**config.mk**
```make
export PLATFORM = ihp-sg13g2
export DESIGN_NAME = usb_rx_decoder_flat
export DESIGN_NICKNAME = d
export VERILOG_FILES = /design/src/rtl/usb_rx_decoder_if.sv /design/src/rtl/usb_rx_decoder.sv /design/src/flat_wrapper.sv
export SDC_FILE = /design/constraint.sdc
export NUM_CORES = 1
export LEC_CHECK = 0
export BUFFER_PORTS_ARGS = -buffer_cell sg13g2_buf_2
export CAP_MARGIN = 15
export CORE_MARGIN = 18
export CORE_UTILIZATION = 57
export CTS_CLUSTER_SIZE = 4
export DETAILED_ROUTE_END_ITERATION = 6
export PLACE_DENSITY = 0.85
export SETUP_SLACK_MARGIN = 0.2
export SLEW_MARGIN = 0
export SYNTH_ARGS = -nofsm -noshare
export SYNTH_HDL_FRONTEND = slang
export SYNTH_SLANG_ARGS = --single-unit
```
**constraint.sdc**
```tcl
create_clock -name clk -period 1.3 [get_ports clk]
set_input_delay 0.13 -clock clk [delete_from_list [all_inputs] [get_ports clk]]
set_output_delay 0.13 -clock clk [all_outputs]
set_load 0.03 [all_outputs]
```
**src/rtl/usb_rx_decoder_if.sv**
```systemverilog
`default_nettype none
// ============================================================================
// Module   : usb_rx_decoder_if
// Brief    : Bit-sample inputs and byte/strobe outputs of the USB RX decoder.
// Revision : 1.0
// ============================================================================
interface usb_rx_decoder_if;
    logic        sync_done;
    logic        bit_stb;
    logic        bit_dp;
    logic        bit_dn;
    logic [7:0]  rx_data;
    logic        rx_valid;
    logic        rx_active;
    logic        rx_eop;
    logic        rx_err;
    logic [1:0]  rx_err_code;
    logic [10:0] rx_byte_cnt;

    modport master (
        output sync_done, bit_stb, bit_dp, bit_dn,
        input  rx_data, rx_valid, rx_active, rx_eop, rx_err, rx_err_code, rx_byte_cnt
    );

    modport slave (
        input  sync_done, bit_stb, bit_dp, bit_dn,
        output rx_data, rx_valid, rx_active, rx_eop, rx_err, rx_err_code, rx_byte_cnt
    );
endinterface
`default_nettype wire

```
**src/rtl/usb_rx_decoder.sv**
```systemverilog
`default_nettype none
// ============================================================================
// Module   : usb_rx_decoder
// Brief    : Full-speed USB RX: NRZI decode, bit unstuff, byte assembly, EOP.
// Revision : 1.0
// ============================================================================
module usb_rx_decoder #(
    parameter int STUFF_LEN  = 6,
    parameter int IDLE_J_CNT = 8
) (
    input  wire logic       clk,
    input  wire logic       rst_n,
    usb_rx_decoder_if.slave bus
);
    localparam int ONES_W = $clog2(STUFF_LEN + 1);
    localparam int J_W    = (IDLE_J_CNT > 1) ? $clog2(IDLE_J_CNT) : 1;
    localparam logic [ONES_W-1:0] c_STUFF_MAX = ONES_W'(STUFF_LEN);
    localparam logic [ONES_W-1:0] c_ONE       = ONES_W'(1);
    localparam logic [J_W-1:0]    c_J_LAST    = J_W'(IDLE_J_CNT - 1);

    typedef enum logic [1:0] {
        S_IDLE     = 2'd0,
        S_DATA     = 2'd1,
        S_EOP      = 2'd2,
        S_ERR_WAIT = 2'd3
    } state_t;

    state_t            r_state, w_state_n;
    logic              r_prev_level, w_prev_level_n;   // 1 = J, 0 = K
    logic [ONES_W-1:0] r_ones_cnt, w_ones_cnt_n;
    logic [2:0]        r_bit_cnt, w_bit_cnt_n;
    logic [7:0]        r_shreg, w_shreg_n;
    logic [1:0]        r_se0_cnt, w_se0_cnt_n;
    logic [J_W-1:0]    r_j_cnt, w_j_cnt_n;
    logic [7:0]        r_data, w_data_n;
    logic              r_valid, w_valid_n;
    logic              r_active, w_active_n;
    logic              r_eop, w_eop_n;
    logic              r_err, w_err_n;
    logic [1:0]        r_err_code, w_err_code_n;
    logic [10:0]       r_byte_cnt, w_byte_cnt_n;

    logic       w_start, w_fail;
    logic [1:0] w_fail_code;

    wire logic       w_j     =  bus.bit_dp & ~bus.bit_dn;
    wire logic       w_se0   = ~bus.bit_dp & ~bus.bit_dn;
    wire logic       w_se1   =  bus.bit_dp &  bus.bit_dn;
    wire logic       w_nrzi  = (bus.bit_dp == r_prev_level);
    wire logic [7:0] w_shift = {w_nrzi, r_shreg[7:1]};

    always_ff @(posedge clk or negedge rst_n) begin
        if (!rst_n) begin
            r_state      <= S_IDLE;
            r_prev_level <= 1'b0;
            r_ones_cnt   <= '0;
            r_bit_cnt    <= 3'd0;
            r_shreg      <= 8'h00;
            r_se0_cnt    <= 2'd0;
            r_j_cnt      <= '0;
            r_data       <= 8'h00;
            r_valid      <= 1'b0;
            r_active     <= 1'b0;
            r_eop        <= 1'b0;
            r_err        <= 1'b0;
            r_err_code   <= 2'd0;
            r_byte_cnt   <= 11'd0;
        end else begin
            r_state      <= w_state_n;
            r_prev_level <= w_prev_level_n;
            r_ones_cnt   <= w_ones_cnt_n;
            r_bit_cnt    <= w_bit_cnt_n;
            r_shreg      <= w_shreg_n;
            r_se0_cnt    <= w_se0_cnt_n;
            r_j_cnt      <= w_j_cnt_n;
            r_data       <= w_data_n;
            r_valid      <= w_valid_n;
            r_active     <= w_active_n;
            r_eop        <= w_eop_n;
            r_err        <= w_err_n;
            r_err_code   <= w_err_code_n;
            r_byte_cnt   <= w_byte_cnt_n;
        end
    end

    always_comb begin
        w_state_n      = r_state;
        w_prev_level_n = r_prev_level;
        w_ones_cnt_n   = r_ones_cnt;
        w_bit_cnt_n    = r_bit_cnt;
        w_shreg_n      = r_shreg;
        w_se0_cnt_n    = r_se0_cnt;
        w_j_cnt_n      = r_j_cnt;
        w_data_n       = r_data;
        w_valid_n      = 1'b0;
        w_active_n     = r_active;
        w_eop_n        = 1'b0;
        w_err_n        = 1'b0;
        w_err_code_n   = r_err_code;
        w_byte_cnt_n   = r_byte_cnt;
        w_start        = 1'b0;
        w_fail         = 1'b0;
        w_fail_code    = 2'd0;

        case (r_state)
            S_IDLE: w_start = bus.sync_done;
            S_DATA: if (bus.bit_stb) begin
                if (w_se0) begin
                    w_state_n   = S_EOP;
                    w_se0_cnt_n = 2'd1;
                end else if (w_se1) begin
                    w_fail      = 1'b1;
                    w_fail_code = 2'd3;
                end else begin
                    w_prev_level_n = bus.bit_dp;
                    // After a full run of ones the next bit must be a stuffed 0.
                    if (r_ones_cnt == c_STUFF_MAX) begin
                        if (w_nrzi) begin
                            w_fail      = 1'b1;
                            w_fail_code = 2'd1;
                        end else begin
                            w_ones_cnt_n = '0;
                        end
                    end else begin
                        w_shreg_n    = w_shift;
                        w_ones_cnt_n = w_nrzi ? (r_ones_cnt + c_ONE) : '0;
                        w_bit_cnt_n  = r_bit_cnt + 3'd1;
                        if (r_bit_cnt == 3'd7) begin
                            w_data_n  = w_shift;
                            w_valid_n = 1'b1;
                            if (r_byte_cnt != 11'h7FF)
                                w_byte_cnt_n = r_byte_cnt + 11'd1;
                        end
                    end
                end
            end
            S_EOP: if (bus.bit_stb) begin
                if (w_se0) begin
                    if (r_se0_cnt == 2'd2) begin
                        w_fail      = 1'b1;
                        w_fail_code = 2'd3;
                    end else begin
                        w_se0_cnt_n = r_se0_cnt + 2'd1;
                    end
                end else if (w_j) begin
                    w_eop_n    = 1'b1;
                    w_active_n = 1'b0;
                    w_state_n  = S_IDLE;
                    if (r_bit_cnt != 3'd0) begin
                        w_err_n      = 1'b1;
                        w_err_code_n = 2'd2;
                    end
                end else begin
                    w_fail      = 1'b1;
                    w_fail_code = 2'd3;
                end
            end
            S_ERR_WAIT: begin
                if (bus.sync_done) begin
                    w_start = 1'b1;
                end else if (bus.bit_stb) begin
                    if (!w_j) begin
                        w_j_cnt_n = '0;
                    end else if (r_j_cnt == c_J_LAST) begin
                        w_j_cnt_n = '0;
                        w_state_n = S_IDLE;
                    end else begin
                        w_j_cnt_n = r_j_cnt + J_W'(1);
                    end
                end
            end
            default: w_state_n = S_IDLE;
        endcase

        if (w_fail) begin
            w_state_n    = S_ERR_WAIT;
            w_err_n      = 1'b1;
            w_err_code_n = w_fail_code;
            w_active_n   = 1'b0;
            w_j_cnt_n    = '0;
        end

        if (w_start) begin
            w_state_n      = S_DATA;
            w_prev_level_n = 1'b0;
            w_ones_cnt_n   = '0;
            w_bit_cnt_n    = 3'd0;
            w_shreg_n      = 8'h00;
            w_byte_cnt_n   = 11'd0;
            w_active_n     = 1'b1;
        end
    end

    assign bus.rx_data     = r_data;
    assign bus.rx_valid    = r_valid;
    assign bus.rx_active   = r_active;
    assign bus.rx_eop      = r_eop;
    assign bus.rx_err      = r_err;
    assign bus.rx_err_code = r_err_code;
    assign bus.rx_byte_cnt = r_byte_cnt;
endmodule
`default_nettype wire

```
**src/flat_wrapper.sv**
```systemverilog
// flat-port wrapper written by rule: the top's interface ports become plain ports
module usb_rx_decoder_flat 
#(
    parameter int STUFF_LEN  = 6,
    parameter int IDLE_J_CNT = 8
)
  (clk, rst_n, bus_sync_done, bus_bit_stb, bus_bit_dp, bus_bit_dn, bus_rx_data, bus_rx_valid, bus_rx_active, bus_rx_eop, bus_rx_err, bus_rx_err_code, bus_rx_byte_cnt);
  usb_rx_decoder_if bus_i ();
  input  wire logic clk;
  input  wire logic rst_n;
  input wire logic [$bits(bus_i.sync_done)-1:0] bus_sync_done;
  input wire logic [$bits(bus_i.bit_stb)-1:0] bus_bit_stb;
  input wire logic [$bits(bus_i.bit_dp)-1:0] bus_bit_dp;
  input wire logic [$bits(bus_i.bit_dn)-1:0] bus_bit_dn;
  output wire logic [$bits(bus_i.rx_data)-1:0] bus_rx_data;
  output wire logic [$bits(bus_i.rx_valid)-1:0] bus_rx_valid;
  output wire logic [$bits(bus_i.rx_active)-1:0] bus_rx_active;
  output wire logic [$bits(bus_i.rx_eop)-1:0] bus_rx_eop;
  output wire logic [$bits(bus_i.rx_err)-1:0] bus_rx_err;
  output wire logic [$bits(bus_i.rx_err_code)-1:0] bus_rx_err_code;
  output wire logic [$bits(bus_i.rx_byte_cnt)-1:0] bus_rx_byte_cnt;
  assign bus_i.sync_done = bus_sync_done;
  assign bus_i.bit_stb = bus_bit_stb;
  assign bus_i.bit_dp = bus_bit_dp;
  assign bus_i.bit_dn = bus_bit_dn;
  assign bus_rx_data = bus_i.rx_data;
  assign bus_rx_valid = bus_i.rx_valid;
  assign bus_rx_active = bus_i.rx_active;
  assign bus_rx_eop = bus_i.rx_eop;
  assign bus_rx_err = bus_i.rx_err;
  assign bus_rx_err_code = bus_i.rx_err_code;
  assign bus_rx_byte_cnt = bus_i.rx_byte_cnt;
  usb_rx_decoder #(.STUFF_LEN(STUFF_LEN), .IDLE_J_CNT(IDLE_J_CNT)) u_core (.clk(clk), .rst_n(rst_n), .bus(bus_i));
endmodule
```
# ---- Word-level counts from Yosys, hierarchy flattened
# Index checks and enable logic that the tools add are counted.
dict set report word_totals {
  inputBits 6
  ff_bits 47
  word_cells 190
  out_inout_bits 25
}
dict set report op_classes {
  addsub 5
  n_reduce_logical 26
  n_bitwise 8
  muxes 107
  eq_ne 30
}
# op n
set ops {}
lappend ops {{11-bit two-way mux} 8}
lappend ops {{2-bit two-way mux} 30}
lappend ops {{3-bit two-way mux} 20}
lappend ops {{8-bit two-way mux} 6}
lappend ops {{1-bit two-way mux} 38}
lappend ops {{4-bit by 2-bit inequality test with 1-bit output, second input constant} 5}
lappend ops {{2-bit nonzero test} 10}
lappend ops {{4-bit by 1-bit inequality test with 1-bit output, second input constant} 4}
lappend ops {{5-bit AND reduction} 3}
lappend ops {{2-bit by 1-bit inequality test with 1-bit output, second input constant} 7}
lappend ops {{6-bit AND reduction} 2}
lappend ops {{3-bit nonzero test} 4}
lappend ops {{11-bit by 1-bit adder with 11-bit output, second input constant} 1}
lappend ops {{11-bit inequality test, second input constant} 1}
lappend ops {{10-bit AND reduction} 1}
lappend ops {{3-bit by 1-bit adder with 3-bit output, second input constant} 3}
lappend ops {{3-bit equality test, second input constant} 3}
lappend ops {{2-bit case mux with 2 select lines} 2}
lappend ops {{4-bit AND reduction} 2}
lappend ops {{7-bit AND reduction} 1}
lappend ops {{2-bit equality test, second input constant} 3}
lappend ops {{2-bit inequality test, second input constant} 3}
lappend ops {{2-bit case mux with 3 select lines} 1}
lappend ops {{1-bit inverter} 5}
lappend ops {{other kinds (10)} 13}

# ---- Longest topological paths before layout
# Gate-level depths: netlist of the first run.
dict set report logic_depth {
  ltp_word 9
  mapped_depth 7
  ltp_nobuf 6
}

# ---- Least setup slack after synthesis of the first run
# Ideal clock, no wire load.
dict set report synth_path {
  path_kind {flip-flop to flip-flop}
  startpoint {reg u_core.r_byte_cnt[0], in the netlist u_core.bus.rx_byte_cnt[0]}
  endpoint {reg u_core.r_byte_cnt[8], in the netlist u_core.bus.rx_byte_cnt[8]}
  slack_ns 0.054
  t_required_ns 1.173
  arrival_time_ns 1.119
  path_stages_with_launch 6
  n_path_buf 0
  synth_period_minus_slack_ns 1.246
  cell_sequence {dfrbpq_1 nand3_1 nor3_2 nand4_1 and4_1 nor3_2}
}
dict set report synth_between {
  elab_chain_cells 9
  elab_cells_between_ends 12
}
# item line
set synth_rtl {}
lappend synth_rtl {{start, declared} usb_rx_decoder.sv:41} ;# logic [10:0] r_byte_cnt, w_byte_cnt_n;
lappend synth_rtl {{start signal, assigned} usb_rx_decoder.sv:82} ;# r_byte_cnt <= w_byte_cnt_n;
lappend synth_rtl {{11-bit by 1-bit adder with 11-bit output} usb_rx_decoder.sv:132} ;# w_byte_cnt_n = r_byte_cnt + 11'd1;
lappend synth_rtl {{11-bit two-way mux} usb_rx_decoder.sv:131} ;# if (r_byte_cnt != 11'h7FF)
lappend synth_rtl {{11-bit two-way mux} usb_rx_decoder.sv:128} ;# if (r_bit_cnt == 3'd7) begin
lappend synth_rtl {{11-bit two-way mux} usb_rx_decoder.sv:117} ;# if (r_ones_cnt == c_STUFF_MAX) begin
lappend synth_rtl {{11-bit two-way mux} usb_rx_decoder.sv:111} ;# end else if (w_se1) begin
lappend synth_rtl {{11-bit two-way mux} usb_rx_decoder.sv:108} ;# if (w_se0) begin
lappend synth_rtl {{11-bit two-way mux} usb_rx_decoder.sv:107} ;# S_DATA: if (bus.bit_stb) begin
lappend synth_rtl {{11-bit two-way mux} usb_rx_decoder.sv:105} ;# case (r_state)
lappend synth_rtl {{11-bit two-way mux} usb_rx_decoder.sv:183} ;# if (w_start) begin
# Several ways; a longest one is shown, not always the timed one. The select of a mux whose other input is x is not followed.
# A chain may end at the register's enable or synchronous reset.

# ---- Worst setup path after layout of the first run
dict set report layout_path {
  startpoint {reg u_core.r_ones_cnt[0]}
  endpoint {reg u_core.r_bit_cnt[2]}
}
dict set report layout_between {
  elab_chain_cells 3
}
# item line
set layout_rtl {}
lappend layout_rtl {{start, declared} usb_rx_decoder.sv:30} ;# logic [ONES_W-1:0] r_ones_cnt, w_ones_cnt_n;
lappend layout_rtl {{start signal, assigned} usb_rx_decoder.sv:71} ;# r_ones_cnt <= w_ones_cnt_n;
lappend layout_rtl {{3-bit equality test} usb_rx_decoder.sv:117}
lappend layout_rtl {{2-bit by 1-bit inequality test with 1-bit output (no source line)} --}
lappend layout_rtl {{5-bit AND reduction (no source line)} --}
lappend layout_rtl {{end signal, assigned} usb_rx_decoder.sv:72} ;# r_bit_cnt <= w_bit_cnt_n;
lappend layout_rtl {{end, declared} usb_rx_decoder.sv:31} ;# logic [2:0] r_bit_cnt, w_bit_cnt_n;
# No other way between the ends.

==> run metrics, run 1 <==
P_sw=1.00 mW; Die Wd=122 um; # diodes=0; Cells after DPL=291; Layout area overhead=24.1%; count of endpoints failing hold in the final timing report=0; Slew HR=88.7%; sw frac=25.2%; Vias per Instance=6.28; fmax=0.877 GHz; final critical-path required period=1.14 ns; ANT nets after route=0; Int Power=2.98 mW; Synth top area share=53.4%; Post-synth top flop=dfrbpq_1; I/O pins=31; die area=0.0149 mm2; Yosys Warn Count=1; mean post-synth cell area=17.5 um2; Net Count, Synth=247; combinational fraction of design power=25.2%; Num CTS Buffers=9; most common cell in the synthesized netlist=dfrbpq_1; # setup viols final=0; layout cell share with drive strength beyond 1=23.9%; top cells by area, synth=dfrbpq_1 53%, mux2_1 5.6%, nand2_1 5.2%; flops & latches, synth=46; Tot GR Track Use=7.34%; Rows=22; clk root buf=buf_4; first-pass GRT wire length=12.3 mm; worst min path class=in -> reg; Tcrit/Tclk final=87.7%; pwr dens=761 mW/mm2; pin slew with the least headroom to its limit=0.284 ns; Non-Filler Instances=352; global route overflow=0; Worst setup EP type=flop; mapped cell area=0.00422 mm2; Taps Inserted=0; CORE AREA=0.00711 mm2; PortBufs=30; drt total wl=8.71 mm; CP Class=reg -> reg; largest net degree at the start of global routing=9; outcome=finished, final reports clean; HPWL Detailed=5.84 mm; DRC errors left=0; Reg power frac=59.3%; Reg clk slew, reported paths=0.05 ns; initial antenna violation count=0; CTS tree=built; Layout Skew=0.0117 ns; WP data arrival=1.23 ns; Post-Synthesis Cells=241; Slew Limit Fails=0; Critical Path Source Type=flop; max-fanout violation count=0; leakage=149 nW; Final Worst Setup Slack=0.160 ns; total number of vias=2212; H-tree depth=3; maximum VDD drop=0.00960 V; Die H=122 um; DRT Pass-1 Iters=4; clock power share=15.5%; RSZ-0062 raised after global routing=true; max cap viols=0; post-place setup slack=0.0573 ns; Sink Count=46; vias in the first global route=1987; cell taking the most area after synthesis=dfrbpq_1; # nets final=353; setup_tns=0 ns; DR WL/cell=24.7 um; 1st-iter DRT viols=212; synth cell count leaders=46 x dfrbpq_1, 30 x nand2_1, 20 x o21ai_1, 19 x a21oi_1, 13 x mux2_1; Critical Path RT=1.39 ns; Clock Latency Late Sink=0.23 ns; Initial Utilization=59.3%; hold buffer count at CTS=0; CP Max Fanout=5; post-synth cell types=32; Final GP Congestion=0.471; Seq/Total Area, Yosys=53.4%; Clock Path Buffers=2
==> kinds of logic after synthesis <==
logic type                Yosys count  synth area share [%]
AOI/OAI and AO/OA                  52                  12.1
DFF                                46                  53.4
buffers and inverters              20                  4.09
and+or+nand+nor                   103                  22.3
xor gates and xnor gates            7                  2.41
muxes                              13                  5.59
==> power groups by stage <==
| stage | Clock [mW] | Combinational, mW | Sequential [mW] |
|---|---|---|---|
| detailed placement | 0 | 0.807 | 2.38 |
| global placement | 0 | 0.783 | 2.36 |
| CTS | 0.622 | 0.864 | 2.35 |
| finish | 0.617 | 1.00 | 2.36 |
| floorplan | 0 | 0.577 | 2.37 |
| global route | 0.679 | 1.09 | 2.38 |
==> worst max-delay path, cell delays in order (launching register included) <==
cell	delay [ns]
dfrbpq_2	0.21
nand3b_1	0.09
buf_2	0.12
and4_2	0.24
nand3_1	0.13
xor2_1	0.14
nor2_1	0.08
==> placed cells by master, fill, tap and decap left out, drive strengths merged <==
| cell type | n |
|---|---|
| xor2 | 3 |
| or2 | 5 |
| buf | 116 |
| inv | 15 |
| dfrbpq | 46 |
| nand4 | 7 |
| o21ai | 20 |
| nand3b | 3 |
| mux2 | 13 |
| nor2b | 6 |
| and4 | 3 |
| a21o | 7 |
| nand2b | 7 |
| nand3 | 12 |
| a22oi | 5 |
| nand2 | 31 |
| nor3 | 8 |
| nor2 | 12 |
| nor4 | 2 |
| xnor2 | 4 |
| a221oi | 1 |
| and2 | 7 |
| a21oi | 19 |
==> metal layers <==
layer | wire length, um | up-vias | global-route usage (%)
Metal1 | - | 1097 | -
Metal2 | 4720 | 995 | 19.5
Metal3 | 3370 | 116 | 10.7
Metal4 | 599 | 4 | 0.289
Metal5 | 12 | - | 0
==> through the flow <==
stage	total power [mW]	util, %	cell area [um2]	hold WS (ns)
2_1_floorplan	2.94	-	4230	0.212
3_3_place_gp	3.15	65.0	4620	0.290
3_5_place_dp	3.18	65.0	4620	0.292
4_1_cts	3.84	69.5	4940	0.107
5_1_grt	4.15	73.7	5230	0.109
6_report	3.98	73.7	5230	0.128
==> path summary, 6_finish.rpt <==
check,depth (start not counted),start,slack (ns),to
max,6,u_core.r_ones_cnt[0]$_DFFE_PN0P_,0.16,u_core.r_bit_cnt[2]$_DFFE_PN0P_
min,2,bus_sync_done,0.13,u_core.bus.rx_byte_cnt[7]$_DFFE_PN0P_
max reg2reg,6,u_core.r_ones_cnt[0]$_DFFE_PN0P_,0.16,u_core.r_bit_cnt[2]$_DFFE_PN0P_
min reg2reg,2,u_core.bus.rx_byte_cnt[4]$_DFFE_PN0P_,0.31,u_core.bus.rx_byte_cnt[4]$_DFFE_PN0P_
max in group asynchronous,3,rst_n,0.71,u_core.bus.rx_data[5]$_DFFE_PN0P_
min in group asynchronous,2,rst_n,0.27,u_core.bus.rx_byte_cnt[5]$_DFFE_PN0P_
==> state kept, by name, indices dropped and copies added (netlist names), 2 cells and up <==
register and flops:
u_core.r_j_cnt 3, u_core.bus.rx_data 8, u_core.r_state 2, u_core.r_ones_cnt 3
u_core.bus.rx_byte_cnt 11, u_core.r_shreg 7, u_core.r_se0_cnt 2, u_core.bus.rx_err_code 2
u_core.r_bit_cnt 3
==> cell type report <==
cell class                      count  area, um2
Clock inverter                      2       10.9
Multi-Input combinational cell    175       1850
Inverter                           13       78.0
Clock buffer                       14        167
Fill cell                         309       1870
Timing Repair Buffer              102        847
Sequential cell                    46       2280
==> what timing repair did <==
| action | CTS | global route |
|---|---|---|
| setup endpoints to repair | 34 | 38 |
| endpoints found under the hold margin | 0 | 0 |
| gates resized for setup | 8 | 21 |
| pin swaps | 7 | 29 |
| setup buffers | 16 | 29 |
Power figures use the tool's default switching activity.
==> run 2: changes to the inputs <==
--- a/config.mk
+++ b/config.mk
@@ -8,10 +8,10 @@
 export BUFFER_PORTS_ARGS = -buffer_cell sg13g2_buf_2
 export CAP_MARGIN = 15
 export CORE_MARGIN = 18
-export CORE_UTILIZATION = 57
+export CORE_UTILIZATION = 60
 export CTS_CLUSTER_SIZE = 4
 export DETAILED_ROUTE_END_ITERATION = 6
-export PLACE_DENSITY = 0.85
+export PLACE_DENSITY = 0.89
 export SETUP_SLACK_MARGIN = 0.2
 export SLEW_MARGIN = 0
 export SYNTH_ARGS = -nofsm -noshare
==> constraint.sdc (replaced) <==
create_clock -name clk -period 1.4 [get_ports clk]
set_input_delay 0.14 -clock clk [delete_from_list [all_inputs] [get_ports clk]]
set_output_delay 0.14 -clock clk [all_outputs]
set_load 0.03 [all_outputs]
==> run metrics, run 2 (same netlist as run 1, synthesis figures left out) <==
outcome=finished, final reports clean; Tot GR Track Use=7.59%; Worst setup EP type=flop; drt total wl=8.25 mm; H-tree depth=3; pin slew with the least headroom to its limit=0.263 ns; Taps Inserted=0; commonest non-fill, non-tap cells in the layout=42 x buf_1, 42 x buf_2, 40 x dfrbpq_1; Clock Latency Late Sink=0.23 ns; ANT nets after route=0; # diodes=0; DR WL/cell=24.9 um; Reg power frac=60.6%; r2r startpoint=u_core.r_ones_cnt[0]$_DFFE_PN0P_; CP Class=reg -> reg; # nets final=332; FF-to-FF path depth=6; Slew HR=89.5%; RSZ-0062 raised after global routing=true; Critical Path Source Type=flop; Critical Path RT=1.50 ns; final core area utilization=75.7%; WHS Endpoint=u_core.bus.rx_byte_cnt[7]$_DFFE_PN0P_; Vias per Instance=6.47; Clock Path Buffers=2; Slew Limit Fails=0; first-pass GRT wire length=12.3 mm; Tot Pwr=3.60 mW; leakage=140 nW; post-place setup slack=0.129 ns; reg-to-reg slack, setup=0.20 ns; CORE AREA=0.00663 mm2; Initial Utilization=63.6%; count of endpoints failing hold in the final timing report=0; setup_tns=0 ns; clk root buf=buf_4; worst hold stages=2; WP data arrival=1.30 ns; HPWL Detailed=5.40 mm; final critical-path required period=1.20 ns; Final Worst Setup Slack=0.199 ns; hold buffer count at CTS=0; DRC errors left=0; Int Power=2.70 mW; I/O pins=31; layout cell share with drive strength beyond 1=22.1%; Largest register FFs=11; clock power share=15.8%; Tcrit/Tclk final=85.8%; Die H=120 um; Num CTS Buffers=9; die area=0.0144 mm2; Reg clk slew, reported paths=0.05 ns; max-fanout violation count=0; initial antenna violation count=0; Die Wd=120 um; 1st-iter DRT viols=201; Layout area overhead=19.0%; CP Max Fanout=5; sw frac=25.2%; total number of vias=2142; DRT Pass-1 Iters=4; worst min path class=in -> reg; capturing point of the worst reg2reg path=u_core.bus.rx_byte_cnt[7]$_DFFE_PN0P_; Layout Skew=0.00646 ns; Rows=21; largest net degree at the start of global routing=9; global route overflow=0; Hold WS=0.106 ns; maximum VDD drop=0.00528 V; pwr dens=718 mW/mm2; Final GP Congestion=0.448; PortBufs=30; CTS tree=built; hold path startpoint=bus_sync_done; fmax=0.832 GHz; # setup viols final=0; combinational fraction of design power=23.6%; Sink Count=46; P_sw=0.907 mW; max cap viols=0; vias in the first global route=1976
[run 2: changes by cell type in the layout (fill, tap and decap cells not counted), moves of 5 or more]
cell and change:
buf_1 -25, dfrbpq_1 +7, dfrbpq_2 -7, buf_2 +5
[run 2: worst max-delay path: stages, from the launching register on]
cell and delay [ns]:
dfrbpq_2 0.22, nand3b_1 0.12, nand4_1 0.11, buf_2 0.12, nor4_2 0.24, and2_2 0.18, a221oi_1 0.07
[run 2: layer usage]
layer   track usage, %  routed length [um]  part of all wire, %
Metal2            19.8                4370                   53
Metal3            11.5                3360                   41
Metal4           0.133                 525                  6.4
Metal5               0                   0                    0
[run 2: final cells by class]
| type | instances | area (um2) |
|---|---|---|
| Fill cell | 240 | 1610 |
| Clock buffer | 14 | 167 |
| Multi-Input combinational cell | 175 | 1820 |
| Timing Repair Buffer | 81 | 679 |
| Clock inverter | 2 | 10.9 |
| Sequential cell | 46 | 2260 |
| Inverter | 13 | 76.2 |
[run 2: worst max-delay path by stage]
stage	slack (ns)	cells after the start	to	from
2_1_floorplan	0.21	5	u_core.bus.rx_byte_cnt[8]$_DFFE_PN0P_	u_core.bus.rx_byte_cnt[2]$_DFFE_PN0P_
3_3_place_gp	0.14	5	u_core.bus.rx_byte_cnt[8]$_DFFE_PN0P_	u_core.bus.rx_byte_cnt[0]$_DFFE_PN0P_
3_5_place_dp	0.13	5	u_core.bus.rx_byte_cnt[8]$_DFFE_PN0P_	u_core.bus.rx_byte_cnt[0]$_DFFE_PN0P_
4_1_cts	0.18	5	u_core.bus.rx_byte_cnt[7]$_DFFE_PN0P_	u_core.bus.rx_byte_cnt[0]$_DFFE_PN0P_
5_1_grt	0.12	6	u_core.bus.rx_byte_cnt[7]$_DFFE_PN0P_	u_core.r_ones_cnt[0]$_DFFE_PN0P_
6_report	0.20	6	u_core.bus.rx_byte_cnt[7]$_DFFE_PN0P_	u_core.r_ones_cnt[0]$_DFFE_PN0P_
[run 2: per-stage QoR]
stage | std cells | cell area [um2]
floorplan | 241 | 4220
global placement | 288 | 4580
detailed placement | 288 | 4580
CTS | 311 | 4810
global route | 331 | 5020
finish | 331 | 5020
[run 2: repair_timing]
action	4_1_cts	5_1_grt
pin swaps	3	10
setup endpoints to repair	20	33
setup buffers	7	20
gates resized for setup	1	17
[run 2: power groups by stage]
| stage | Clock, mW | Combinational, mW | Sequential (mW) |
|---|---|---|---|
| finish | 0.570 | 0.850 | 2.18 |
| global route | 0.635 | 0.932 | 2.20 |
| CTS | 0.583 | 0.748 | 2.17 |
| detailed placement | 0 | 0.733 | 2.19 |
| global placement | 0 | 0.712 | 2.19 |
| floorplan | 0 | 0.534 | 2.20 |
==> run 3: changes to the inputs <==
--- a/config.mk
+++ b/config.mk
@@ -11,7 +11,7 @@
 export CORE_UTILIZATION = 60
 export CTS_CLUSTER_SIZE = 4
 export DETAILED_ROUTE_END_ITERATION = 6
-export PLACE_DENSITY = 0.89
+export PLACE_DENSITY = 0.84
 export SETUP_SLACK_MARGIN = 0.2
 export SLEW_MARGIN = 0
 export SYNTH_ARGS = -nofsm -noshare
==> run metrics, run 3 (same netlist as run 1, synthesis figures left out) <==
Die Wd=120 um; CP Class=reg -> reg; layout cell share with drive strength beyond 1=20.1%; largest net degree at the start of global routing=9; Non-Filler Instances=323; max-fanout violation count=0; CORE AREA=0.00663 mm2; Worst setup endpoint=u_core.bus.rx_byte_cnt[8]$_DFFE_PN0P_; Reg clk slew, reported paths=0.05 ns; Crit path largest cell delay=0.22 ns; WP data arrival=1.29 ns; RSZ-0062 raised after global routing=true; Tcrit/Tclk final=83.8%; Largest register FFs=11; Slew HR=89.1%; max cap viols=0; DRC errors left=0; Layout area overhead=17.2%; Worst path depth=7; 1st-iter DRT viols=163; HPWL Detailed=5.48 mm; count of endpoints failing hold in the final timing report=0; ANT nets after route=0; maximum VDD drop=0.0108 V; Tot Pwr=3.55 mW; Tot GR Track Use=7.41%; initial antenna violation count=0; Final GP Congestion=0.454; die area=0.0144 mm2; Taps Inserted=0; Initial Utilization=63.6%; Die H=120 um; fmax=0.852 GHz; CP Max Fanout=5; Clock Latency Late Sink=0.23 ns; leakage=138 nW; DR WL/cell=23.4 um; first-pass GRT wire length=11.7 mm; Critical Path RT=1.51 ns; Crit path top cell by count=buf_2; pin slew with the least headroom to its limit=0.273 ns; CP Cell Sequence=nand3b_1 -> nand4_1 -> buf_2 -> nor4_2 -> buf_2 -> and4_1 -> nor3_2; worst min path class=in -> reg; # setup viols final=0; Cells after DPL=287; # nets final=324; Finished Cell Area=0.00494 mm2; Hold WS=0.120 ns; I/O pins=31; FF-to-FF path depth=7; DRT Pass-1 Iters=4; Slew Limit Fails=0; Worst setup EP type=flop; drt total wl=7.55 mm; Buffers & Inverters on Critical Path=2; Rows=21; capturing point of the worst reg2reg path=u_core.bus.rx_byte_cnt[8]$_DFFE_PN0P_; pwr dens=719 mW/mm2; CTS tree=built; H-tree depth=3; CP top delay family=simple AND/OR/NAND/NOR gates; global route overflow=0; vias in the first global route=1945; crit path launch=u_core.r_ones_cnt[0]$_DFFE_PN0P_; Clock Path Buffers=2; # diodes=0; commonest non-fill, non-tap cells in the layout=42 x buf_1, 41 x dfrbpq_1, 36 x buf_2; Fillers=278; r2r startpoint=u_core.r_ones_cnt[0]$_DFFE_PN0P_; commonest non-fill, non-tap cell in the layout=buf_1; PortBufs=30; Sink Count=46; Critical Path Source Type=flop; reg-to-reg slack, setup=0.23 ns; outcome=finished, final reports clean; Layout Skew=0.00945 ns; final critical-path required period=1.17 ns; clk root buf=buf_4; critical path's slowest cell=dfrbpq_2; total number of vias=2027; area post-placement=0.00457 mm2; setup_tns=0 ns; Num CTS Buffers=9; Vias per Instance=6.28
## run 3: per-stage QoR
step | setup slack, ns | utilization (%)
floorplan | 0.214 | -
detailed placement | 0.116 | 68.9
global placement | 0.137 | 68.9
finish | 0.227 | 74.5
global route | 0.136 | 74.5
CTS | 0.209 | 72.5
## run 3: worst register-to-register path, stage delays in order, from the launching register on
cell and delay (ns):
dfrbpq_2 0.22, nand3b_1 0.11, nand4_1 0.11, buf_2 0.13, nor4_2 0.16, buf_2 0.13
and4_1 0.16, nor3_2 0.04
## run 3: worst min path at each step
stage	cells after the start	to	slack [ns]	from
global placement	2	u_core.bus.rx_byte_cnt[2]$_DFFE_PN0P_	0.28	u_core.bus.rx_byte_cnt[2]$_DFFE_PN0P_
CTS	2	u_core.bus.rx_byte_cnt[7]$_DFFE_PN0P_	0.09	bus_sync_done
finish	2	u_core.bus.rx_byte_cnt[7]$_DFFE_PN0P_	0.12	bus_sync_done
global route	2	u_core.bus.rx_byte_cnt[7]$_DFFE_PN0P_	0.09	bus_sync_done
floorplan	1	u_core.bus.rx_byte_cnt[7]$_DFFE_PN0P_	0.22	bus_sync_done
detailed placement	2	u_core.bus.rx_byte_cnt[2]$_DFFE_PN0P_	0.29	u_core.bus.rx_byte_cnt[2]$_DFFE_PN0P_
## run 3: where the power goes
part | total [mW] | internal [mW] | switching [mW]
logic | 0.805 | 0.341 | 0.464
registers | 2.18 | 2.05 | 0.127
clock network | 0.570 | 0.280 | 0.289
total | 3.55 | 2.67 | 0.880
## run 3: timing repair
item,4_1_cts,5_1_grt
hold buffers,0,0
endpoints found under the setup margin,13,26
pin swaps,6,9
resized for setup,1,13
setup buffers,8,12
endpoints found under the hold margin,0,0
## run 3: per-layer routing
layer | up-vias | GRT usage (%) | routed length, um
Metal4 | 0 | 0 | 295
Metal1 | 1031 | - | -
Metal3 | 50 | 11.8 | 3340
Metal5 | - | 0 | 0
Metal2 | 946 | 18.7 | 3910
## run 3: area by class of cell
cell class                      instances  area, um2  area share, %
Sequential cell                        46       2260           45.8
Multi-Input combinational cell        175       1830           37.0
Timing Repair Buffer                   73        595           12.0
Clock buffer                           14        167           3.38
Inverter                               13       76.2           1.54
Clock inverter                          2       10.9          0.220
